<file path="config.mk">
export PLATFORM = ihp-sg13g2
export DESIGN_NAME = fir_out_quant
export DESIGN_NICKNAME = d
export VERILOG_FILES = /design/src/rtl/fir_pkg.sv /design/src/rtl/fir_skid_buf.sv /design/src/rtl/fir_out_quant.sv
export SDC_FILE = /design/constraint.sdc
export NUM_CORES = 1
export LEC_CHECK = 0
export BUFFER_PORTS_ARGS = -buffer_cell sg13g2_buf_2
export CAP_MARGIN = 0
export CORE_MARGIN = 22
export CORE_UTILIZATION = 61
export DETAILED_ROUTE_END_ITERATION = 10
export PLACE_DENSITY = 0.88
export SETUP_SLACK_MARGIN = 0.5
export SKIP_LAST_GASP = 1
export SLEW_MARGIN = 0
export SYNTH_ARGS = -nofsm -noshare
export SYNTH_HDL_FRONTEND = slang
export SYNTH_SLANG_ARGS = --single-unit
</file>
<file path="constraint.sdc">
create_clock -name clk -period 2.34 [get_ports clk]
set_clock_uncertainty 0.05 [all_clocks]
set_input_delay 0.468 -clock clk [delete_from_list [all_inputs] [get_ports clk]]
set_output_delay 0.468 -clock clk [all_outputs]
set_load 0.1 [all_outputs]
</file>
<file path="src/rtl/fir_pkg.sv">
// Shared FIR datapath widths, used by the MAC chain and the output quantizer.
package fir_pkg;

    localparam int unsigned FIR_ACC_WIDTH    = 33;
    localparam int unsigned FIR_OUT_WIDTH    = 16;
    localparam int unsigned FIR_FRAC_BITS    = 15;
    localparam int unsigned FIR_SATCNT_WIDTH = 16;

endpackage

</file>
<file path="src/rtl/fir_skid_buf.sv">
// Two-entry output skid buffer with a registered upstream ready.
// s_ready_o is low only when both entries are occupied.
module fir_skid_buf #(
    parameter int unsigned WIDTH = 17
) (
    input  logic             clk,
    input  logic             rst,
    input  logic             s_valid_i,
    input  logic [WIDTH-1:0] s_data_i,
    output logic             s_ready_o,
    output logic             m_valid_o,
    output logic [WIDTH-1:0] m_data_o,
    input  logic             m_ready_i
);

    logic [1:0]       count_q, count_d;
    logic [WIDTH-1:0] ent0_q, ent0_d;
    logic [WIDTH-1:0] ent1_q, ent1_d;
    logic             ready_q, ready_d;
    logic             valid_q, valid_d;
    logic             push_c, pop_c;

    // Next-state: entry 0 is always the head; entry 1 only fills when the head is busy.
    always_comb begin
        count_d = count_q;
        ent0_d  = ent0_q;
        ent1_d  = ent1_q;
        push_c  = s_valid_i && ready_q;
        pop_c   = valid_q && m_ready_i;
        unique case ({push_c, pop_c})
            2'b10: begin
                if (count_q == 2'd0) begin
                    ent0_d = s_data_i;
                end else begin
                    ent1_d = s_data_i;
                end
                count_d = count_q + 2'd1;
            end
            2'b01: begin
                ent0_d  = ent1_q;
                count_d = count_q - 2'd1;
            end
            2'b11: begin
                if (count_q == 2'd1) begin
                    ent0_d = s_data_i;
                end else begin
                    ent0_d = ent1_q;
                    ent1_d = s_data_i;
                end
            end
            default: begin
            end
        endcase
        ready_d = (count_d != 2'd2);
        valid_d = (count_d != 2'd0);
    end

    // State register; reset leaves the buffer empty and not ready.
    always_ff @(posedge clk) begin
        if (rst) begin
            count_q <= 2'd0;
            ent0_q  <= '0;
            ent1_q  <= '0;
            ready_q <= 1'b0;
            valid_q <= 1'b0;
        end else begin
            count_q <= count_d;
            ent0_q  <= ent0_d;
            ent1_q  <= ent1_d;
            ready_q <= ready_d;
            valid_q <= valid_d;
        end
    end

    assign s_ready_o = ready_q;
    assign m_valid_o = valid_q;
    assign m_data_o  = ent0_q;

endmodule

</file>
<file path="src/rtl/fir_out_quant.sv">
// FIR output quantizer: round-half-up by SHIFT bits, saturate to OUT_WIDTH,
// then a 2-entry skid buffer toward the consumer. Tracks saturation events.
// Optional macro FIR_OUT_QUANT_SATCNT_EN adds the sat_count port and counter.
module fir_out_quant
    import fir_pkg::*;
#(
    parameter int unsigned IN_WIDTH  = FIR_ACC_WIDTH,
    parameter int unsigned OUT_WIDTH = FIR_OUT_WIDTH,
    parameter int unsigned SHIFT     = FIR_FRAC_BITS
) (
    input  logic                        clk,
    input  logic                        rst,
    input  logic                        in_valid,
    input  logic signed [IN_WIDTH-1:0]  in_data,
    output logic                        in_ready,
    output logic                        out_valid,
    output logic signed [OUT_WIDTH-1:0] out_data,
    input  logic                        out_ready,
    input  logic                        ovf_clr,
    output logic                        ovf_sticky
`ifdef FIR_OUT_QUANT_SATCNT_EN
    ,
    output logic [FIR_SATCNT_WIDTH-1:0] sat_count
`endif
);

    localparam int unsigned RW = IN_WIDTH + 1;
    localparam int unsigned SW = OUT_WIDTH + 1;
    localparam logic [OUT_WIDTH-1:0] OUT_MAX = {1'b0, {(OUT_WIDTH-1){1'b1}}};
    localparam logic [OUT_WIDTH-1:0] OUT_MIN = {1'b1, {(OUT_WIDTH-1){1'b0}}};

    logic signed [RW-1:0]  ext_c, rnd_c;
    logic signed [RW-1:0]  st1_rnd_q, st1_rnd_d;
    logic                  st1_v_q, st1_v_d;
    logic [RW-OUT_WIDTH:0] hi_c;
    logic                  sat_c;
    logic [OUT_WIDTH-1:0]  qdata_c;
    logic [SW-1:0]         head_c;
    logic                  head_sat_c;
    logic                  xfer_sat_c;
    logic                  ovf_q, ovf_d;

    // One extra bit so adding the rounding half never loses the carry.
    assign ext_c = {in_data[IN_WIDTH-1], in_data};

    generate
        if (SHIFT == 0) begin : g_bypass
            assign rnd_c = ext_c;
        end else begin : g_round
            localparam logic [RW-1:0] HALF = RW'(1) << (SHIFT - 1);
            logic signed [RW-1:0] sum_c;
            assign sum_c = ext_c + $signed(HALF);
            assign rnd_c = sum_c >>> SHIFT;
        end
    endgenerate

    // Stage 1 advances whenever the skid buffer can take its current content.
    always_comb begin
        st1_v_d   = st1_v_q;
        st1_rnd_d = st1_rnd_q;
        if (in_ready) begin
            st1_v_d = in_valid;
            if (in_valid) begin
                st1_rnd_d = rnd_c;
            end
        end
    end

    // Stage 1 register.
    always_ff @(posedge clk) begin
        if (rst) begin
            st1_v_q   <= 1'b0;
            st1_rnd_q <= '0;
        end else begin
            st1_v_q   <= st1_v_d;
            st1_rnd_q <= st1_rnd_d;
        end
    end

    // Saturation: the value fits when every bit above the output sign bit matches it.
    always_comb begin
        hi_c    = st1_rnd_q[RW-1:OUT_WIDTH-1];
        sat_c   = !((&hi_c) || !(|hi_c));
        qdata_c = st1_rnd_q[OUT_WIDTH-1:0];
        if (sat_c) begin
            qdata_c = st1_rnd_q[RW-1] ? OUT_MIN : OUT_MAX;
        end
    end

    fir_skid_buf #(
        .WIDTH(SW)
    ) u_skid (
        .clk      (clk),
        .rst      (rst),
        .s_valid_i(st1_v_q),
        .s_data_i ({sat_c, qdata_c}),
        .s_ready_o(in_ready),
        .m_valid_o(out_valid),
        .m_data_o (head_c),
        .m_ready_i(out_ready)
    );

    assign out_data   = head_c[OUT_WIDTH-1:0];
    assign head_sat_c = head_c[OUT_WIDTH];
    assign xfer_sat_c = out_valid && out_ready && head_sat_c;

    // Sticky overflow: a saturated transfer wins over a same-cycle clear.
    always_comb begin
        ovf_d = ovf_q;
        if (ovf_clr) begin
            ovf_d = 1'b0;
        end
        if (xfer_sat_c) begin
            ovf_d = 1'b1;
        end
    end

    // Sticky overflow register.
    always_ff @(posedge clk) begin
        if (rst) begin
            ovf_q <= 1'b0;
        end else begin
            ovf_q <= ovf_d;
        end
    end

    assign ovf_sticky = ovf_q;

`ifdef FIR_OUT_QUANT_SATCNT_EN
    logic [FIR_SATCNT_WIDTH-1:0] cnt_q, cnt_d;

    // Saturating event counter; clear plus increment in one cycle yields 1.
    always_comb begin
        cnt_d = cnt_q;
        if (ovf_clr) begin
            cnt_d = '0;
        end
        if (xfer_sat_c) begin
            if (ovf_clr) begin
                cnt_d = FIR_SATCNT_WIDTH'(1);
            end else if (cnt_q != '1) begin
                cnt_d = cnt_q + FIR_SATCNT_WIDTH'(1);
            end
        end
    end

    // Counter register.
    always_ff @(posedge clk) begin
        if (rst) begin
            cnt_q <= '0;
        end else begin
            cnt_q <= cnt_d;
        end
    end

    assign sat_count = cnt_q;
`endif

endmodule
</file>
# Word-level counts from Yosys, hierarchy flattened
# Index checks and enable logic that the tools add are counted.
[op_classes] n_eq_ne=8 n_mux=11 addsub=3 n_reduce_logical=16
[ops] op="17-bit two-way mux" count=4
[ops] op="17-bit case mux with 3 select lines" count=1
[ops] op="33-bit by 16-bit adder with 34-bit output, second input constant" count=1
[ops] op="17-bit case mux with 2 select lines" count=1
[ops] op="16-bit two-way mux" count=2
[ops] op="19-bit AND reduction" count=1
[ops] op="19-bit OR reduction" count=1
[ops] op="2-bit != test, second input constant" count=3
[ops] op="2-bit nonzero test" count=3
[ops] op="2-bit by 1-bit equality test with 1-bit output, second input constant" count=2
[ops] op="2-bit equality test, second input constant" count=2
[ops] op="2-bit case mux with 2 select lines" count=1
[ops] op="2-bit AND reduction" count=2
[ops] op="1-bit logical AND" count=3
[ops] op="3-bit AND reduction" count=1
[ops] op="3-bit nonzero test" count=1
[ops] op="2-bit by 1-bit adder with 2-bit output, second input constant" count=1
[ops] op="1-bit zero test" count=2
[ops] op="2-bit zero test" count=1
[ops] op="1-bit two-way mux" count=2
[ops] op="2-bit by 1-bit != test with 1-bit output, second input constant" count=1
[ops] op="2-bit by 1-bit subtractor with 2-bit output, second input constant" count=1
[ops] op="1-bit logical OR" count=1
[totals] out_inout_bits=19 wordCells=46 inputBits=38 reg_bits=59

# Logic depth before layout (Yosys ltp)
# Gate-level depths: netlist of the first run.
[logic_depth] depth_word=6 ltp_mapped=7 mapped_depth_nobuf=5

# Cells and area by module
# A second synthesis of the first run with hierarchy kept.
[hier_totals] hier_cells=379 area_unflattened_um2=6183.5
[by_module_without_submodules] mod="fir_skid_buf" n_inst=1 area_each_um2=3661.5 cells_each=205 seq_area_each_um2=1861.6
[by_module_without_submodules] mod="fir_out_quant" n_inst=1 area_each_um2=2522.0 cells_each=174 seq_area_each_um2=1028.8

# Least setup slack after synthesis of the first run
# No wires, ideal clock.
[synth_timing] kind="flip-flop to flip-flop" startpoint="register u_skid.valid_q, in the netlist u_skid.m_valid_o" endpoint="register u_skid.ent1_q[13]" t_arrival_ps=1335 path_buffers=2 setup_ps=126 period_less_slack_ps=1512 required_ps=2164 slack_ps=828 stages_incl_launch_ff=8 path_cell_list="dfrbpq_1 -> nand2_2 -> xor2_1 -> a21o_1 -> buf_1 -> buf_2 -> or2_1 -> a21oi_1"
[synth_between] elab_chain_len=4 word_cells_on_any_way=8 cone_classes="4 x eq/ne; 1 x mux; 3 x reduce/logical"
[synth_rtl] element="start: declaration" line="fir_skid_buf.sv:20" rtl="logic valid_q, valid_d;"
[synth_rtl] element="start signal: assignment" line="fir_skid_buf.sv:71" rtl="valid_q <= valid_d;"
[synth_rtl] element="1-bit logical AND *" line="fir_skid_buf.sv:29" rtl="pop_c = valid_q && m_ready_i;"
[synth_rtl] element="2-bit equality test" line="fir_skid_buf.sv:30" rtl="unique case ({push_c, pop_c})"
[synth_rtl] element="2-bit != test (no line) / 2-bit nonzero test (equally long branches)"
[synth_rtl] element="3-bit AND reduction (no line)"
[synth_rtl] element="end signal: assignment" line="fir_skid_buf.sv:69" rtl="ent1_q <= ent1_d;"
[synth_rtl] element="end: declaration" line="fir_skid_buf.sv:18" rtl="logic [WIDTH-1:0] ent1_q, ent1_d;"
# Mark *: on every way between the ends. The rest lies on a longest branch, timed or not.
# A chain may end at the register's enable or synchronous reset.

# Worst setup path after layout of the first run
[layout_timing] startpoint="register u_skid.valid_q, in the netlist u_skid.m_valid_o" endpoint="register u_skid.ent1_q[6]"
# The elaborated chain is that of the path after synthesis.

==> results.yml, run 1 <==
global_route:
  grt_usage_pct: 7.237
  overflow: 0
  grt_pass1_wl_mm: 15.77
  grt_max_degree: 17
  grt_pass1_vias: 2569
  antenna_found_initial: 0
route:
  wl_per_cell_um: 21.45
  via_count: 2637
  ant_nets: 0
  firstDrtPassIters: 4
  dr.first_iter.drc_count: 210
  drc: 0
  wl_mm: 10.02
  viasPerCell: 5.647
floorplanning:
  fp.dieW_um: 139.8
  die_y_um: 139.8
  tap-cell-count: 0
  fp.dieArea_um2: 19540
  initial_core_util_pct: 61.99
  io_pins: 57
  rows: 25
  core_um2: 9027
timing:
  tightest_slew_ps: 350.6
  relSlewSlack_pct: 86.02
  drv_fanout: 1
  max_freq_mhz: 694.7
  hold_ws_ps: 231.4
  setup_tns_ps: 0
  slew_viol_final: 0
  rsz0062_at_grt: "false"
  period_needed_ps: 1439
  finalCritPeriodShare_pct: 61.51
  finalHoldViolCount: 0
  setup_viol: 0
yosys:
  synth_area_um2: 5596
  synth_comb_area_leader: "simple AND/OR/NAND/NOR gates"
  post_synth_xor_area_fraction_pct: 4.929
  synth_flop_cell: "dfrbpq_1"
  synth-simple-area-share_pct: 19.13
  ys_seq_elements: 59
  avgSynthCellArea_um2: 15.67
  synth_top_area_share_pct: 51.65
  synth_top_cell_by_area: "dfrbpq_1"
  yosysSeqAreaShare_pct: 51.65
  synth_area_leaders: "dfrbpq_1, o21ai_1, a21oi_1"
  postSynthCellCount: 357
  synth_cell_types: 29
  synth_commonest_cells: "dfrbpq_1, o21ai_1, nand2_1, a21oi_1, buf_1"
  yosys_warnings: 1
  synth_compound_area_share_pct: 17.48
  yosysMostFrequentCell: "dfrbpq_1"
  muxShareOfSynthArea_pct: 0.3243
clock_tree:
  hold_buffers: 0
  clock-root-buffer: "buf_4"
  clk_pin_slew_ps: 30
  cts_sinks: 59
  cts_max_level: 4
  numCtsBuffers: 17
  cts_resized: 0
  cts_setup_buffers: 0
  clk_latency_ps: 330
  clock_path_buffers: 2
  cts_tree: "built"
critical_path:
  r2r_slack_ps: 900
  cp-start-kind: "register"
  critical_path_class: "reg -> reg"
  cp.required_ps: 2480
  r2r-end: "u_skid.ent1_q[6]"
  path_max_fanout: 8
  end_kind: "register"
  rr_startpoint: "u_skid.m_valid_o"
  reg2regPathDepth: 6
  arrival_ps: 1580
place:
  io_buffers: 42
  place_congestion: 0.5030
  place_hpwl_mm: 7.640
hold_path:
  hold_path.class: "reg -> reg"
  min_to: "u_skid.m_data_o[9]"
  hold_depth: 2
  hp-start: "u_skid.m_data_o[9]"
run_status:
  status: "finished with violations"
  failed_checks: "fanout limit"
power:
  leakage_uw: 0.1863
  vdd_drop_max_mv: 4.593
  p_per_area_nw_per_um2: 461.7
cells_and_area:
  nNetsFinal: 502
  antenna_cells: 0
  layout-drive-gt1-share_pct: 13.49
  area_growth_pct: 20.01
flow_run:
  max_cap_viol_count: 0
## cells by family after synthesis
group	Yosys count
XOR/XNOR	19
multiplexers	1
other	1
AO/OA/AOI/OAI	100
flip-flops	59
AND/OR/NAND/NOR	126
buffers and inverters	51
## cells in the final DEF, fill, tap and decap left out, types with 2 or more instances in the layout
cell type / n
a22oi_1: 3
buf_8: 16
inv_1: 21
buf_1: 23
nand3_1: 5
nor3_1: 12
and2_1: 6
a21oi_1: 32
nor2_1: 23
or2_1: 9
nand2b_1: 3
a21o_1: 3
nor4_1: 2
nand4_1: 5
xnor2_1: 10
o21ai_1: 52
nor2b_1: 16
dfrbpq_1: 59
a221oi_1: 10
tiehi: 59
xor2_1: 9
buf_2: 42
nor2_2: 2
nand2_1: 39
## critical path, cell delays in order, from the launching register on
cell and delay [ps]:
dfrbpq_1 210, nand2_2 130, xor2_1 180, a21o_1 240, buf_1 180, buf_1 190
a221oi_1 120
## power by group
part / internal [µW] / total [µW] / switching, µW
clock: 520 / 806 / 285
combinational: 180 / 683 / 503
sequential: 1550 / 1610 / 58.9
total: 2250 / 3100 / 847
## flip-flops by register name, summed over array words and instances (netlist names)
register,cells
st1_v_q,1
u_skid.s_ready_o,1
u_skid.m_data_o,17
u_skid.count_q,2
st1_rnd_q,19
ovf_sticky,1
u_skid.ent1_q,17
u_skid.m_valid_o,1
## worst max-delay path by stage
stage | endpoint | startpoint | slack, ps
after global placement | st1_rnd_q[17] | in_data[14] | 660
after floorplan | u_skid.ent1_q[13] | u_skid.m_valid_o | 830
after detailed placement | u_skid.ent1_q[3] | out_ready | 610
final | u_skid.ent1_q[6] | u_skid.m_valid_o | 900
after CTS | u_skid.ent1_q[6] | u_skid.m_valid_o | 910
after global routing | u_skid.ent1_q[9] | u_skid.m_valid_o | 760
## per-stage QoR
step,power [µW],utilization [%],cell area [µm²],std cells,setup slack [ps]
5_1_grt,3213,74.39,6715,467,755.9
3_3_place_gp,2276,69.75,6296,445,664.3
2_1_floorplan,2160,-,6017,415,828.3
3_5_place_dp,2299,69.75,6296,445,610.7
4_1_cts,3113,74.39,6715,467,906.4
6_report,3100,74.39,6715,467,900.6
## layout make-up
type	count	area, µm²
flip-flops and latches	59	2890
clock buffers	17	391.9
tie cells	59	428.2
fillers	393	2312
repair buffers	65	547.9
clock inverters	5	27.22
inverters	16	87.09
multi-input cells	246	2342
## per-layer routing
layer   vias to the layer above  wire [µm]  GRT usage (%)
Metal1                     1405          -              -
Metal4                        0        323        0.09681
Metal2                     1168       5986          20.74
Metal3                       64       3709          9.575
Metal5                        -          0              0
Note: power is estimated with default switching activity, not from simulation.
==> inputs of run 2 (changes only) <==
CORE_UTILIZATION = 56   (was 61)
PLACE_DENSITY = 0.81   (was 0.88)
clock period = 1.4 ns   (was 2.34 ns; I/O delays follow)
==> results.yml, run 2 (synthesis results as in run 1) <==
run_status:
  status: "finished with violations"
  failed_checks: "fanout limit"
power:
  vdd_drop_max_mv: 11.53
  p_per_area_nw_per_um2: 724.0
  leakage_uw: 0.1671
  fin_total_pwr_uw: 6744
floorplanning:
  fp.dieW_um: 144.0
  rows: 26
  die_y_um: 144.0
  core_um2: 9812
  initial_core_util_pct: 57.03
  fp.dieArea_um2: 20720
  tap-cell-count: 0
  io_pins: 57
route:
  ant_nets: 0
  firstDrtPassIters: 5
  wl_metal4_mm: 3.399
  dr.first_iter.drc_count: 606
  viasPerCell: 7.144
  wl_metal2_mm: 9.554
  wl_metal3_mm: 8.184
  wl_per_cell_um: 38.66
  wl_mm: 21.26
  via_count: 3929
  drc: 0
critical_path:
  critical_path_class: "reg -> reg"
  path_cells: "nand2_2 > buf_8 > buf_16 > a21o_2 > buf_1 > o21ai_1 > a21oi_2"
  cp.required_ps: 1560
  cpPeakStageDelay_ps: 230
  cp_top_family: "compound AO/OA/AOI/OAI gates"
  arrival_ps: 1500
  cp-start-kind: "register"
  crit_buf_inv: 3
  path_max_fanout: 5
  end_kind: "register"
  cp_slowest_cell: "o21ai_1"
place:
  place_congestion: 0.5342
  dpl_worst_slack_ps: 8.217
  place_hpwl_mm: 7.603
  io_buffers: 42
global_route:
  grt_pass1_vias: 3330
  grt_usage_pct: 10.61
  grt_max_degree: 17
  overflow: 0
  grt_pass1_wl_mm: 23.50
  antenna_found_initial: 0
timing:
  tightest_slew_ps: 281.0
  rsz0062_at_grt: "true"
  period_needed_ps: 1340
  setup_tns_ps: 0
  relSlewSlack_pct: 88.79
  slew_viol_final: 0
  max_freq_mhz: 746.0
  finalHoldViolCount: 0
  setup_viol: 0
  hold_ws_ps: 81.53
  drv_fanout: 1
  fin_ws_ps: 59.60
  finalCritPeriodShare_pct: 95.74
clock_tree:
  clk_latency_ps: 340
  hold_buffers: 0
  clock-root-buffer: "buf_4"
  clock_path_buffers: 2
  cts_tree: "built"
  cts_sinks: 59
  cts_max_level: 4
  clk_pin_slew_ps: 40
  numCtsBuffers: 17
cells_and_area:
  antenna_cells: 0
  largest-register: "st1_rnd_q"
  final_cell_mix: "tiehi, buf_1, o21ai_1, buf_8, dfrbpq_1"
  nNetsFinal: 585
  final_common_cell: "tiehi"
  largest_register_ffs: 19
  area_growth_pct: 66.47
  layout-drive-gt1-share_pct: 38.36
flow_run:
  max_cap_viol_count: 0
hold_path:
  hold_path.class: "in -> reg"
==> run 2: cell types whose count changed in the layout (fill, tap and decap cells not counted), moves of 21 or more <==
| cell | change |
|---|---|
| buf_1 | +32 |
| buf_16 | +29 |
| buf_8 | +31 |
| dfrbpq_1 | -24 |
| a21oi_1 | -21 |
| dfrbpq_2 | +24 |
| a21oi_2 | +21 |
==> run 2: path summary, 6_finish.rpt <==
| kind | start | to | slack (ps) | cells past startpoint |
|---|---|---|---|---|
| max | u_skid.m_valid_o | u_skid.m_data_o[16] | 60 | 7 |
| min | rst | ovf_sticky | 80 | 2 |
| max reg2reg | u_skid.m_valid_o | u_skid.m_data_o[16] | 60 | 7 |
| min reg2reg | u_skid.m_data_o[3] | u_skid.m_data_o[3] | 270 | 2 |
==> run 2: cell type report <==
class	count	area, µm²
Sequential cell	59	2934
Timing Repair Buffer	148	2762
Multi-Input combinational cell	246	2685
Fill cell	148	497.1
Tie cell	59	428.2
Clock buffer	17	391.9
Inverter	16	87.09
Clock inverter	5	27.22
==> run 2: stage by stage <==
step	cell area [µm²]	util, %	instances
6_report	9315	94.93	550
3_5_place_dp	6454	65.77	457
5_1_grt	9315	94.93	550
4_1_cts	8451	86.13	527
2_1_floorplan	6182	-	415
3_3_place_gp	6454	65.77	457
==> run 2: repair_timing <==
item | CTS | global route
setup buffers | 48 | 23
gates resized for setup | 157 | 69
gates cloned | 0 | 0
setup endpoints to repair | 71 | 77
pin swaps | 51 | 36
==> run 2: metal layers <==
layer	track usage (%)	share of wire [%]	up-vias
Metal1	-	-	1580
Metal2	29.36	45	1875
Metal5	0	0.57	-
Metal4	0.6952	16	27
Metal3	14.39	38	447
==> run 2: power by group <==
part | switching [µW] | internal, µW | total, µW
Combinational | 1290 | 1210 | 2500
Clock | 568 | 871 | 1440
Sequential | 183 | 2620 | 2810
==> run 2: worst reg2reg max path: stages, from the launching register on <==
cell,delay [ps]
dfrbpq_2,200
nand2_2,120
buf_8,120
buf_16,80
a21o_2,160
buf_1,130
o21ai_1,230
a21oi_2,130
